===== src/rtl/simon_game_controller_if.sv =====
// Handshake bundle between the game sequencer and the WAIT_STATE input-capture block.
interface simon_game_controller_if;
    logic        wait_complete;
    logic [31:0] wait_sequence;
    logic        wait_en;
    logic        wait_clr;
    logic [3:0]  sequence_len;

    modport master (
        input  wait_complete,
        input  wait_sequence,
        output wait_en,
        output wait_clr,
        output sequence_len
    );

    modport slave (
        output wait_complete,
        output wait_sequence,
        input  wait_en,
        input  wait_clr,
        input  sequence_len
    );
endinterface


===== src/rtl/simon_game_controller.sv =====
// Colour-memory game sequencer: builds a random 16-slot target, replays a growing
// prefix on the LEDs, arms WAIT_STATE for the reply and grades it.
//
// state    | meaning
// IDLE     | after reset, waiting for start
// GEN      | 16 cycles filling target slots from the LFSR
// SHOW_ON  | colour idx lit for SHOW_CYCLES
// SHOW_OFF | dark gap for GAP_CYCLES
// ARM      | one-cycle clear pulse to WAIT_STATE
// WAIT     | WAIT_STATE enabled, collecting the reply
// CHECK    | compare masked reply with target
// WIN      | final level passed
// LOSE     | wrong reply or timeout
module simon_game_controller #(
    parameter int unsigned MAX_LEN        = 15,
    parameter int unsigned SHOW_CYCLES    = 8,
    parameter int unsigned GAP_CYCLES     = 4,
    parameter int unsigned TIMEOUT_CYCLES = 0,
    parameter logic [15:0] LFSR_SEED      = 16'hACE1
) (
    input  logic                           clk_i,
    input  logic                           rst_ni,
    input  logic                           start_i,
    simon_game_controller_if.master        wait_if,
    output logic                           led_valid_o,
    output logic [1:0]                     led_colour_o,
    output logic [3:0]                     level_o,
    output logic                           game_win_o,
    output logic                           game_over_o,
    output logic [3:0]                     state_dbg_o
);

    typedef enum logic [3:0] {
        IDLE     = 4'd0,
        GEN      = 4'd1,
        SHOW_ON  = 4'd2,
        SHOW_OFF = 4'd3,
        ARM      = 4'd4,
        WAIT     = 4'd5,
        CHECK    = 4'd6,
        WIN      = 4'd7,
        LOSE     = 4'd8
    } state_e;

    localparam logic [15:0] SHOW_LOAD = 16'(SHOW_CYCLES - 1);
    localparam logic [15:0] GAP_LOAD  = 16'(GAP_CYCLES - 1);
    localparam logic [15:0] TO_LAST   = (TIMEOUT_CYCLES == 0) ? 16'd0 : 16'(TIMEOUT_CYCLES - 1);
    localparam logic [3:0]  LEVEL_TOP = 4'(MAX_LEN);

    state_e      state_q, state_d;
    logic [15:0] lfsr_q, lfsr_d;
    logic [31:0] target_q, target_d;
    logic [3:0]  idx_q, idx_d;
    logic [3:0]  level_q, level_d;
    logic [15:0] timer_q, timer_d;
    logic [15:0] wait_cnt_q, wait_cnt_d;
    logic [31:0] mask;

    logic        wait_en_q, wait_clr_q, led_valid_q, game_win_q, game_over_q;
    logic [3:0]  seq_len_q;
    logic [1:0]  led_colour_q;

    // Galois form, taps x^16+x^14+x^13+x^11+1
    assign lfsr_d = {1'b0, lfsr_q[15:1]} ^ ({16{lfsr_q[0]}} & 16'hB400);
    assign mask   = (32'd1 << {level_q, 1'b0}) - 32'd1;

    always_comb begin
        state_d    = state_q;
        target_d   = target_q;
        idx_d      = idx_q;
        level_d    = level_q;
        timer_d    = timer_q;
        wait_cnt_d = wait_cnt_q;
        case (state_q)
            IDLE, WIN, LOSE: begin
                if (start_i) begin
                    state_d = GEN;
                    idx_d   = 4'd0;
                end
            end
            GEN: begin
                target_d[{idx_q, 1'b0} +: 2] = lfsr_q[1:0];
                idx_d = idx_q + 4'd1;
                if (idx_q == 4'd15) begin
                    level_d = 4'd1;
                    idx_d   = 4'd0;
                    timer_d = SHOW_LOAD;
                    state_d = SHOW_ON;
                end
            end
            SHOW_ON: begin
                if (timer_q == 16'd0) begin
                    timer_d = GAP_LOAD;
                    state_d = SHOW_OFF;
                end else begin
                    timer_d = timer_q - 16'd1;
                end
            end
            SHOW_OFF: begin
                if (timer_q != 16'd0) begin
                    timer_d = timer_q - 16'd1;
                end else if (idx_q == level_q - 4'd1) begin
                    state_d = ARM;
                end else begin
                    idx_d   = idx_q + 4'd1;
                    timer_d = SHOW_LOAD;
                    state_d = SHOW_ON;
                end
            end
            ARM: begin
                wait_cnt_d = 16'd0;
                state_d    = WAIT;
            end
            WAIT: begin
                // a completion on the expiry cycle still gets graded
                if (wait_if.wait_complete) begin
                    state_d = CHECK;
                end else if (TIMEOUT_CYCLES != 0 && wait_cnt_q == TO_LAST) begin
                    state_d = LOSE;
                end else begin
                    wait_cnt_d = wait_cnt_q + 16'd1;
                end
            end
            CHECK: begin
                if (((wait_if.wait_sequence ^ target_q) & mask) != 32'd0) begin
                    state_d = LOSE;
                end else if (level_q == LEVEL_TOP) begin
                    state_d = WIN;
                end else begin
                    level_d = level_q + 4'd1;
                    idx_d   = 4'd0;
                    timer_d = SHOW_LOAD;
                    state_d = SHOW_ON;
                end
            end
            default: state_d = IDLE;
        endcase
    end

    always_ff @(posedge clk_i or negedge rst_ni) begin
        if (!rst_ni) begin
            state_q      <= IDLE;
            lfsr_q       <= LFSR_SEED;
            target_q     <= '0;
            idx_q        <= '0;
            level_q      <= '0;
            timer_q      <= '0;
            wait_cnt_q   <= '0;
            wait_en_q    <= 1'b0;
            wait_clr_q   <= 1'b0;
            seq_len_q    <= '0;
            led_valid_q  <= 1'b0;
            led_colour_q <= '0;
            game_win_q   <= 1'b0;
            game_over_q  <= 1'b0;
        end else begin
            state_q      <= state_d;
            lfsr_q       <= lfsr_d;
            target_q     <= target_d;
            idx_q        <= idx_d;
            level_q      <= level_d;
            timer_q      <= timer_d;
            wait_cnt_q   <= wait_cnt_d;
            // outputs track the state being entered so they change on that edge
            wait_en_q    <= (state_d == WAIT);
            wait_clr_q   <= (state_d == ARM);
            if (state_d == ARM) begin
                seq_len_q <= level_q;
            end
            led_valid_q  <= (state_d == SHOW_ON);
            led_colour_q <= (state_d == SHOW_ON) ? target_q[{idx_d, 1'b0} +: 2] : 2'b00;
            game_win_q   <= (state_d == WIN);
            game_over_q  <= (state_d == LOSE);
        end
    end

    assign wait_if.wait_en      = wait_en_q;
    assign wait_if.wait_clr     = wait_clr_q;
    assign wait_if.sequence_len = seq_len_q;
    assign led_valid_o          = led_valid_q;
    assign led_colour_o         = led_colour_q;
    assign level_o              = level_q;
    assign game_win_o           = game_win_q;
    assign game_over_o          = game_over_q;
    assign state_dbg_o          = state_q;

endmodule


===== src/flat_wrapper.sv =====
// flat-port wrapper written by rule: the top's interface ports become plain ports
module simon_game_controller_flat 
#(
    parameter int unsigned MAX_LEN        = 15,
    parameter int unsigned SHOW_CYCLES    = 8,
    parameter int unsigned GAP_CYCLES     = 4,
    parameter int unsigned TIMEOUT_CYCLES = 0,
    parameter logic [15:0] LFSR_SEED      = 16'hACE1
)
  (clk_i, rst_ni, start_i, led_valid_o, led_colour_o, level_o, game_win_o, game_over_o, state_dbg_o, wait_if_wait_complete, wait_if_wait_sequence, wait_if_wait_en, wait_if_wait_clr, wait_if_sequence_len);
  simon_game_controller_if wait_if_i ();
  input  logic clk_i;
  input  logic rst_ni;
  input  logic start_i;
  output logic led_valid_o;
  output logic [1:0] led_colour_o;
  output logic [3:0] level_o;
  output logic game_win_o;
  output logic game_over_o;
  output logic [3:0] state_dbg_o;
  input wire logic [$bits(wait_if_i.wait_complete)-1:0] wait_if_wait_complete;
  input wire logic [$bits(wait_if_i.wait_sequence)-1:0] wait_if_wait_sequence;
  output wire logic [$bits(wait_if_i.wait_en)-1:0] wait_if_wait_en;
  output wire logic [$bits(wait_if_i.wait_clr)-1:0] wait_if_wait_clr;
  output wire logic [$bits(wait_if_i.sequence_len)-1:0] wait_if_sequence_len;
  assign wait_if_i.wait_complete = wait_if_wait_complete;
  assign wait_if_i.wait_sequence = wait_if_wait_sequence;
  assign wait_if_wait_en = wait_if_i.wait_en;
  assign wait_if_wait_clr = wait_if_i.wait_clr;
  assign wait_if_sequence_len = wait_if_i.sequence_len;
  simon_game_controller #(.MAX_LEN(MAX_LEN), .SHOW_CYCLES(SHOW_CYCLES), .GAP_CYCLES(GAP_CYCLES), .TIMEOUT_CYCLES(TIMEOUT_CYCLES), .LFSR_SEED(LFSR_SEED)) u_core (.clk_i(clk_i), .rst_ni(rst_ni), .start_i(start_i), .wait_if(wait_if_i), .led_valid_o(led_valid_o), .led_colour_o(led_colour_o), .level_o(level_o), .game_win_o(game_win_o), .game_over_o(game_over_o), .state_dbg_o(state_dbg_o));
endmodule

===== config.mk =====
export PLATFORM = ihp-sg13g2
export DESIGN_NAME = simon_game_controller_flat
export DESIGN_NICKNAME = d
export VERILOG_FILES = /design/src/rtl/simon_game_controller_if.sv /design/src/rtl/simon_game_controller.sv /design/src/flat_wrapper.sv
export SDC_FILE = /design/constraint.sdc
export NUM_CORES = 1
export LEC_CHECK = 0
export BUFFER_PORTS_ARGS = -buffer_cell sg13g2_buf_2
export CAP_MARGIN = 10
export CORE_UTILIZATION = 53
export CTS_CLUSTER_SIZE = 5
export DETAILED_ROUTE_END_ITERATION = 8
export GPL_TIMING_DRIVEN = 0
export PLACE_DENSITY = 0.86
export SYNTH_ARGS = -nofsm -noshare
export SYNTH_HDL_FRONTEND = slang
export SYNTH_SLANG_ARGS = --single-unit

===== constraint.sdc =====
create_clock -name clk_i -period 1.9 [get_ports clk_i]
set_input_delay 0.19 -clock clk_i [delete_from_list [all_inputs] [get_ports clk_i]]
set_output_delay 0.19 -clock clk_i [all_outputs]
set_load 0.01 [all_outputs]

==> results by group, run 1 <==
Timing
  – Unrepaired setup endpoints after global routing: true
  – Worst-margin pin slew: 0.355 ns
  – Post-route clock period utilization: 119%
  – Aggregate negative setup slack: -2.53 ns
  – Worst slew margin: 85.8%
  – Final worst setup slack: -0.363 ns
  – Crit path time final: 2.26 ns
  – Final Hold Violating Endpoints: 0
  – Max-slew violation count: 0
  – Number of max-fanout violations in the final report: 1
  – F_max: 0.442 GHz
  – Setup violations, final: 19
  – Fin Clk Skew: 0.00715 ns

Floorplanning
  – Starting Density: 54.1%
  – Die footprint: 26,200 um2
  – Die Span Y: 162 um
  – Well tap count: 0
  – Io pins: 55
  – Site Rows: 33
  – Die X: 162 um
  – Placeable Area: 15,700 um2

Global route
  – Initial antenna violation count: 0
  – Total GRT Usage: 9.62%
  – Largest net degree at the start of global routing: 17
  – Total grt overflow: 0
  – Global-route wire length before repair: 28,700 um
  – Number of global-route vias before repair: 4,241

Layout
  – Layout area overhead: 23.2%
  – Layout cell share with drive strength beyond 1: 24.8%
  – Number of antenna diodes: 0
  – Most frequent cells in the layout: dfrbpq_1 (79), buf_2 (71), buf_1 (69), o21ai_1 (50), mux2_1 (47)
  – Nets: 662
  – Fillcell total: 693
  – Non-Filler Instances: 634
  – Commonest non-fill, non-tap cell in the layout: dfrbpq_1

Critical path
  – Worst Path Class, Setup: reg2reg
  – Startpoint Class: flip-flop
  – Most used cell along the critical path: o21ai_1
  – Reg2reg setup slack: -0.36 ns
  – Critical Path Max Stage Delay: 0.21 ns
  – Crit. End Element: flip-flop
  – CP required: 2.11 ns
  – CP cell instances: xor2_1 > nor4_2 > buf_2 > o21ai_1 > a221oi_1 > o21ai_1 > o21ai_1 > buf_1 > a21o_2 > buf_8 > buf_16 > mux2_1 > mux2_1 > mux2_1 > o21ai_1
  – RR Endpoint: u_core.led_colour_o[1]$_DFF_PN0_
  – Critical-path top delay cell: nor4_2
  – Register-to-Register Path Depth: 15
  – Worst r2r src: u_core.target_q[6]$_DFFE_PN0P_
  – Worst Path Arrival: 2.48 ns
  – Worst Path Max Fanout: 8

Routing
  – First-pass detailed-route iteration total: 5
  – Post-DR wirelength/cell: 31.0 um
  – Post-route ant nets: 0
  – Remaining DRCs: 0
  – Post-DR vias/cell: 7.01
  – Post-Route WL: 19,600 um
  – Vias: 4,445
  – Initial DRC Count: 367

Min path
  – Hold Path End: u_core.wait_if.wait_en$_DFF_PN0_
  – Hold Path Class: in2reg
  – Worst hold stages: 2
  – Worst hold path startpoint: wait_if_wait_complete

Run
  – Max-Cap Viols: 0

Place
  – Port Buffers: 52
  – DP Worst Slack: -0.878 ns
  – Final GP Congestion: 0.512
  – Placed insts: 566
  – DP Wirelength: 12,900 um

Clock network
  – CTS Buf Count: 17
  – CTS tree: built
  – Worst skew pair latency: 0.34 ns
  – H-Tree Depth: 4
  – Root Driver: buf_4
  – CTS sink cnt: 86
  – Clock transition at path regs: 0.04 ns
  – Clock buffer depth: 2

Run status
  – Violated checks: max-fanout violations, negative setup slack
  – Status: finished with violations

Yosys
  – Ys flop type: dfrbpq_1
  – Syn Inst Count: 479
  – FF+latch count, synth: 86
  – Post-synthesis sequential area ratio: 49.4%
  – Yosys warns: 1
  – Synthesized area: 8530 um2
  – Post-synth cell types: 35
  – Mean post-synth cell area: 17.8 um2
  – Syn_nets: 515

Power
  – Worst IR Drop VDD: 10.2 mV
  – Static Leak: 416 nW
  – Power per cell area: 771 nW/um2
==> critical path: cells and delay by family, from the launching register on <==
| kind | cells | cell delay (ns) |
|---|---|---|
| XOR/XNOR | 1 | 0.12 |
| AND/OR/NAND/NOR | 1 | 0.21 |
| flip-flops | 1 | 0.19 |
| buffers and inverters | 4 | 0.39 |
| multiplexers | 3 | 0.44 |
| AO/OA/AOI/OAI | 6 | 0.75 |
==> cell families (layout without fill, tap and decap cells) <==
family,after synthesis,in the layout,share of synthesized area (%)
simple gates,155,155,16.4
compound gates,90,90,10.5
flops,86,86,49.4
buf+inv,59,214,5.66
mux,51,51,11.6
xor+xnor,38,38,6.47
==> per-layer routing <==
metal   wire length [um]  vias to the layer above  global-route usage [%]
Metal1                 -                     2032                       -
Metal2              9500                     2065                    25.3
Metal3              7950                      342                    14.2
Metal4              2130                        6                   0.295
Metal5                45                        -                       0
==> worst max-delay path by stage <==
stage	slack, ns	start	endpoint
3_5_place_dp	-0.88	u_core.level_o[1]$_DFFE_PN0P_	u_core.led_colour_o[1]$_DFF_PN0_
2_1_floorplan	-0.04	u_core.timer_q[0]$_DFFE_PN0P_	u_core.led_colour_o[1]$_DFF_PN0_
6_report	-0.36	u_core.target_q[6]$_DFFE_PN0P_	u_core.led_colour_o[1]$_DFF_PN0_
5_1_grt	-0.47	u_core.target_q[6]$_DFFE_PN0P_	u_core.led_colour_o[1]$_DFF_PN0_
4_1_cts	-0.18	u_core.level_o[0]$_DFFE_PN0P_	u_core.led_colour_o[1]$_DFF_PN0_
3_3_place_gp	-0.34	u_core.level_o[1]$_DFFE_PN0P_	u_core.led_colour_o[1]$_DFF_PN0_
==> what timing repair did <==
action / 4_1_cts / 5_1_grt
gates resized for setup: 55 / 34
pin swaps: 29 / 24
setup endpoints to repair: 25 / 27
endpoints found under the hold margin: 0 / 0
setup buffers: 43 / 14
hold buffers: 0 / 0
==> power by group <==
| part | total, mW | internal [mW] | switching (mW) |
|---|---|---|---|
| Combinational | 3.57 | 1.75 | 1.82 |
| Clock | 1.13 | 0.651 | 0.482 |
| Sequential | 3.40 | 3.13 | 0.271 |
==> sequential cells by signal, summed over array words and instances, names as in the netlist <==
name	count
u_core.level_o	4
u_core.wait_if.sequence_len	4
u_core.timer_q	16
u_core.state_dbg_o	3
u_core.game_over_o	1
u_core.target_q	32
u_core.led_valid_o	1
u_core.game_win_o	1
u_core.led_colour_o	2
u_core.lfsr_q	16
u_core.wait_if.wait_clr	1
u_core.idx_q	4
u_core.wait_if.wait_en	1
==> final cells by class <==
class	instances	area [um2]	share of cell area, %
Timing Repair Buffer	134	1330	12.7
Sequential cell	86	4230	40.2
Clock buffer	17	392	3.73
Inverter	28	165	1.57
Clock inverter	10	54.4	0.518
Buffer	25	336	3.20
Multi-Input combinational cell	334	4000	38.1
==> synth_stat cells (4+ instances only) <==
library cell,n,area share (%)
a21oi_1,18,1.9
buf_8,4,1.1
nor4_1,10,1.3
a22oi_1,8,1.0
dfrbpq_1,86,49
nor2_1,28,2.4
a21o_1,7,1.0
xnor2_1,15,2.6
nor3_1,13,1.4
inv_1,28,1.8
mux2_1,48,10
nand2_1,36,3.1
xor2_1,23,3.9
and2_1,9,0.96
nand3_1,16,1.7
buf_1,14,1.2
a221oi_1,4,0.68
o21ai_1,50,5.3
nor2b_1,13,1.4
nand2b_1,6,0.64
nand4_1,6,0.77
buf_2,10,1.1
nand3b_1,5,0.74
==> per-stage QoR <==
| step | hold slack, ns | area [um2] | util [%] | power [mW] |
|---|---|---|---|---|
| after detailed placement | 0.185 | 9260 | 58.8 | 6.00 |
| after global routing | 0.0243 | 10500 | 66.7 | 8.46 |
| after floorplan | 0.184 | 8530 | - | 5.25 |
| after global placement | 0.186 | 9010 | 57.2 | 5.81 |
| final | 0.0519 | 10500 | 66.7 | 8.10 |
| after CTS | 0.0326 | 10300 | 65.2 | 7.58 |
(Power assumes the default switching activity.)
==> inputs of run 2 (changes only) <==
- CELL_PAD_IN_SITES_DETAIL_PLACEMENT: unset -> 2
- CELL_PAD_IN_SITES_GLOBAL_PLACEMENT: unset -> 2
- CORE_UTILIZATION: 53 -> 36
- PLACE_DENSITY: 0.86 -> 0.85
==> run 2 against run 1 <==
The run still ends with max-fanout violations, negative setup slack unresolved; clock power rose by 67%; largest cell class unchanged; final area up 3.4%; via count shrank 0.61%.
==> results by group, run 2 (synthesis gave the netlist of run 1 again) <==
Run status
  – Status: finished with violations
  – Violated checks: max-fanout violations, negative setup slack

Layout
  – Largest registers: u_core.target_q (32), u_core.lfsr_q (16), u_core.timer_q (16)
  – Commonest non-fill, non-tap cell in the layout: buf_1
  – Number of antenna diodes: 0
  – Non-Filler Instances: 643
  – Top reg by flops: u_core.target_q
  – Most frequent cells in the layout: buf_1 (80), dfrbpq_1 (77), buf_2 (69), o21ai_1 (50), mux2_1 (47)
  – Nets: 671
  – Layout cell share with drive strength beyond 1: 22.9%
  – Post-route cell area: 10,900 um2
  – Layout area overhead: 27.4%
  – Largest register FFs: 32

Critical path
  – Worst Path Arrival: 2.53 ns
  – Crit path to: u_core.led_colour_o[1]$_DFF_PN0_
  – Worst r2r src: u_core.level_o[2]$_DFFE_PN0P_
  – CP required: 2.07 ns
  – Startpoint Class: flip-flop
  – Critical path origin: u_core.level_o[2]$_DFFE_PN0P_
  – RR Endpoint: u_core.led_colour_o[1]$_DFF_PN0_
  – Buf/Inv on CP: 4
  – Worst Path Class, Setup: reg2reg
  – Most used cell along the critical path: o21ai_1
  – Crit. End Element: flip-flop
  – Register-to-Register Path Depth: 15
  – CP cell instances: buf_8 > xor2_1 > nor2_1 > a221oi_1 > buf_2 > o21ai_1 > o21ai_1 > nor2b_2 > a21o_2 > buf_8 > buf_1 > nand2b_1 > mux2_1 > o21ai_1 > o21ai_1
  – Critical-path top delay cell: o21ai_1
  – Worst path top cell family by delay: compound AO/OA/AOI/OAI gates
  – Reg2reg setup slack: -0.46 ns
  – Worst Path Max Fanout: 8
  – Critical Path Max Stage Delay: 0.23 ns
  – Logic depth of the worst setup path including buffers: 15

Timing
  – Worst-margin pin slew: 0.343 ns
  – Setup violations, final: 21
  – Worst slew margin: 86.3%
  – Unrepaired setup endpoints after global routing: true
  – Max-slew violation count: 0
  – Number of max-fanout violations in the final report: 1
  – Crit path time final: 2.36 ns
  – Post-route clock period utilization: 124%
  – Final worst setup slack: -0.462 ns
  – F_max: 0.423 GHz
  – Worst hold slack: 0.0853 ns
  – Final Hold Violating Endpoints: 0
  – Fin Clk Skew: 0.00795 ns

Floorplanning
  – Site Rows: 40
  – Die Span Y: 189 um
  – Well tap count: 0
  – Die X: 189 um
  – Starting Density: 36.7%
  – Placeable Area: 23,200 um2
  – Io pins: 55
  – Die footprint: 35,700 um2

Place
  – Placed insts: 565
  – Port Buffers: 52
  – Post-DP Area: 9250 um2
  – Final GP Congestion: 0.501
  – DP Wirelength: 15,700 um

Global route
  – Total grt overflow: 0
  – Largest net degree at the start of global routing: 17
  – Global-route wire length before repair: 34,100 um
  – Number of global-route vias before repair: 4,391
  – Initial antenna violation count: 0
  – Total GRT Usage: 8.59%

Clock network
  – Hold bufs inserted after CTS: 0
  – Clock buffer depth: 2
  – Root Driver: buf_8
  – CTS sink cnt: 86
  – CTS tree: built
  – H-Tree Depth: 4
  – Clock transition at path regs: 0.03 ns
  – CTS Buf Count: 17
  – Worst skew pair latency: 0.30 ns

Routing
  – DR top layer: Metal5
  – Metal2 wire length: 13,300 um
  – First-pass detailed-route iteration total: 5
  – Post-Route WL: 24,600 um
  – Post-DR vias/cell: 6.87
  – Routed Metal4 length: 1340 um
  – Initial DRC Count: 304
  – Post-DR wirelength/cell: 38.2 um
  – Post-route ant nets: 0
  – Vias: 4,418
  – Metal3 Routed Length: 9890 um
  – Remaining DRCs: 0

Run
  – Max-Cap Viols: 0

Min path
  – Hold Path Class: in2reg

Power
  – Static Leak: 845 nW
  – Total chip power: 9.04 mW
  – Power per cell area: 832 nW/um2
  – Worst IR Drop VDD: 28.4 mV
==> run 2: cell count changes in the layout (fill, tap and decap cells not counted), moves of 3 or more <==
| cell | change |
|---|---|
| buf_16 | +16 |
| buf_8 | -16 |
| buf_1 | +11 |
| a21oi_1 | +5 |
| a21oi_2 | -5 |
| nand2_1 | +3 |
| nand2_2 | -3 |
==> run 2: how the worst min path moves through the flow <==
stage          slack, ns                       start  cells after the start                          endpoint
4_1_cts             0.06       wait_if_wait_complete                      2  u_core.wait_if.wait_en$_DFF_PN0_
5_1_grt             0.07       wait_if_wait_complete                      2  u_core.wait_if.wait_en$_DFF_PN0_
2_1_floorplan       0.18  u_core.lfsr_q[2]$_DFF_PN0_                      0        u_core.lfsr_q[1]$_DFF_PN0_
3_3_place_gp        0.19  u_core.lfsr_q[7]$_DFF_PN1_                      0        u_core.lfsr_q[6]$_DFF_PN1_
3_5_place_dp        0.19  u_core.lfsr_q[7]$_DFF_PN1_                      0        u_core.lfsr_q[6]$_DFF_PN1_
6_report            0.09       wait_if_wait_complete                      2  u_core.wait_if.wait_en$_DFF_PN0_
==> run 2: routing by layer <==
metal / GRT usage [%] / up-vias
Metal1: - / 2051
Metal2: 22.9 / 2193
Metal3: 12.6 / 171
Metal4: 0.0625 / 3
Metal5: 0 / -
==> run 2: metrics by stage <==
step | setup WS [ns] | TNS, ns | util (%)
2_1_floorplan | -0.0421 | -0.0421 | -
3_3_place_gp | -0.501 | -6.20 | 38.8
3_5_place_dp | -0.935 | -14.33 | 39.8
4_1_cts | -0.277 | -1.77 | 45.7
5_1_grt | -0.610 | -8.46 | 46.8
6_report | -0.462 | -4.71 | 46.8
==> run 2: layout make-up <==
class	instances	area, um2
buffer	25	341
clock buffer	17	749
clock inverter	10	54.4
fill	1435	12400
inverter	28	161
multi-input combinational	334	3950
sequential	86	4230
timing repair buffer	143	1380
==> run 2: power by group <==
| part | internal [mW] | total, mW | switching (mW) |
|---|---|---|---|
| sequential | 3.14 | 3.44 | 0.303 |
| clock | 1.28 | 1.89 | 0.615 |
| combinational | 1.72 | 3.71 | 1.99 |
| total | 6.13 | 9.04 | 2.90 |
==> run 2: what timing repair did <==
action	4_1_cts	5_1_grt
setup endpoints to repair	27	31
resized for setup	61	14
pin swaps	29	19
setup buffers	35	23
==> inputs of run 3 (changes only) <==
- CORE_UTILIZATION: 36 -> 43
- PLACE_DENSITY: 0.85 -> 0.94
- clock period: 1.9 -> 2.8 ns (I/O delays scaled with it)
==> run 3 against run 2 <==
The flow finishes with violations (max-fanout violations); clock skew increased by 0.0021 ns; via count is 0.66% higher; critical path depth rose by 1; critical path type unchanged; largest power group is now registers; highest routed layer unchanged.
==> results by group, run 3 (synthesis gave the netlist of run 1 again) <==
Run status
  – Status: finished with violations
  – Violated checks: max-fanout violations

Clock network
  – Clock buffer depth: 2
  – CTS Buf Count: 17
  – CTS sink cnt: 86
  – CTS tree: built
  – Worst skew pair latency: 0.30 ns
  – H-Tree Depth: 4
  – Hold bufs inserted after CTS: 0
  – Root Driver: buf_8
  – Clock transition at path regs: 0.03 ns

Global route
  – Total GRT Usage: 10.9%
  – Number of global-route vias before repair: 4,526
  – Initial antenna violation count: 0
  – Global-route wire length before repair: 36,800 um
  – Largest net degree at the start of global routing: 17
  – Total grt overflow: 0

Routing
  – Vias: 4,447
  – Remaining DRCs: 0
  – Post-DR wirelength/cell: 41.6 um
  – Post-route ant nets: 0
  – Post-DR vias/cell: 7.41
  – Initial DRC Count: 350
  – First-pass detailed-route iteration total: 4
  – Post-Route WL: 25,000 um

Floorplanning
  – Site Rows: 36
  – Die footprint: 30,900 um2
  – Well tap count: 0
  – Starting Density: 44.7%
  – Die Span Y: 176 um
  – Die X: 176 um
  – Io pins: 55
  – Placeable Area: 19,100 um2

Critical path
  – Crit. End Element: flip-flop
  – Most used cell along the critical path: o21ai_1
  – CP cell instances: buf_4 > buf_1 > nor2b_1 > o21ai_1 > a221oi_1 > o21ai_1 > buf_1 > o21ai_1 > buf_2 > a21o_2 > buf_8 > buf_2 > mux2_1 > mux4_1 > nand3b_1 > o21ai_1
  – Critical-path top delay cell: buf_1
  – Worst path top cell family by delay: buffers and inverters
  – Worst Path Class, Setup: reg2reg
  – Worst Path Max Fanout: 8
  – Buf/Inv on CP: 6
  – Startpoint Class: flip-flop
  – CP required: 2.98 ns
  – Critical Path Max Stage Delay: 0.24 ns
  – Worst Path Arrival: 2.88 ns

Timing
  – Number of max-fanout violations in the final report: 1
  – Fin Clk Skew: 0.0100 ns
  – F_max: 0.371 GHz
  – Setup violations, final: 0
  – Worst slew margin: 73.5%
  – Final Hold Violating Endpoints: 0
  – Post-route clock period utilization: 96.4%
  – Max-slew violation count: 0
  – Worst hold slack: 0.190 ns
  – Worst-margin pin slew: 0.664 ns
  – Crit path time final: 2.70 ns

Layout
  – Largest register FFs: 32
  – Most frequent cells in the layout: dfrbpq_1 (86), buf_2 (68), buf_1 (50), o21ai_1 (50), mux2_1 (48)
  – Layout cell share with drive strength beyond 1: 17.8%
  – Post-route cell area: 10,200 um2
  – Number of antenna diodes: 0
  – Layout area overhead: 19.2%
  – Top reg by flops: u_core.target_q
  – Nets: 628
  – Largest registers: u_core.target_q (32), u_core.lfsr_q (16), u_core.timer_q (16)
  – Commonest non-fill, non-tap cell in the layout: dfrbpq_1

Place
  – DP Wirelength: 15,600 um
  – Port Buffers: 52
  – Post-DP Area: 9240 um2
  – Final GP Congestion: 0.449

Power
  – Total chip power: 5.75 mW
  – Power per cell area: 566 nW/um2
  – Worst IR Drop VDD: 6.68 mV
  – Static Leak: 617 nW

Min path
  – Hold Path Class: in2reg

Run
  – Max-Cap Viols: 0
==> run 3: changes by cell type in the layout (fill, tap and decap cells not counted), moves of 3 or more <==
cell      previous run  this run
buf_1               80        50
dfrbpq_1            77        86
dfrbpq_2             9         0
buf_16              21        16
buf_8               10         5
nor2b_1              9        13
nor2b_2              5         1
a21oi_1             15        18
a21oi_2              5         2
==> run 3: per-layer routing <==
metal   GRT usage, %  wire [um]  vias up
Metal4         0.804       1760        4
Metal5             0         35        -
Metal3          14.7       9580      215
Metal1             -          -     1965
Metal2          29.9      13600     2263
==> run 3: power breakdown <==
group,switching (mW),total (mW),internal (mW)
Combinational,1.26,2.13,0.868
Clock,0.421,1.29,0.866
Sequential,0.219,2.34,2.12
Total,1.90,5.75,3.85
==> run 3: area by class of cell <==
type / count / area [um2]
buffer: 31 / 330
clock buffer: 17 / 749
clock inverter: 10 / 54.4
fill: 1145 / 8910
inverter: 28 / 156
multi-input combinational: 334 / 3870
sequential: 86 / 4210
timing repair buffer: 94 / 787
==> run 3: metrics by stage <==
stage	setup TNS, ns	utilization [%]	std cells	worst slack (ns)
6_report	0	53.3	600	0.101
5_1_grt	-0.00972	53.3	600	-0.00437
4_1_cts	0	52.9	596	0.0194
3_5_place_dp	-0.753	48.5	565	-0.146
3_3_place_gp	0	47.2	531	0.452
2_1_floorplan	0	-	479	0.856
==> run 3: worst paths after layout <==
check	depth (start not counted)	startpoint	slack, ns	end
hold / removal	2	wait_if_wait_complete	0.19	u_core.wait_if.wait_en$_DFF_PN0_
max in group asynchronous	4	rst_ni	1.91	u_core.wait_if.sequence_len[0]$_DFFE_PN0P_
min in group asynchronous	3	rst_ni	0.51	u_core.wait_if.wait_en$_DFF_PN0_
setup / recovery	16	u_core.level_o[0]$_DFFE_PN0P_	0.10	u_core.led_colour_o[1]$_DFF_PN0_
hold reg to reg	0	u_core.lfsr_q[2]$_DFF_PN0_	0.19	u_core.lfsr_q[1]$_DFF_PN0_
setup reg to reg	16	u_core.level_o[0]$_DFFE_PN0P_	0.10	u_core.led_colour_o[1]$_DFF_PN0_
==> run 3: what timing repair did <==
item,in CTS,in global routing
setup buffers,4,4
setup endpoints to repair,10,16
gates resized for setup,4,9
pin swaps,2,3
gates cloned,0,0
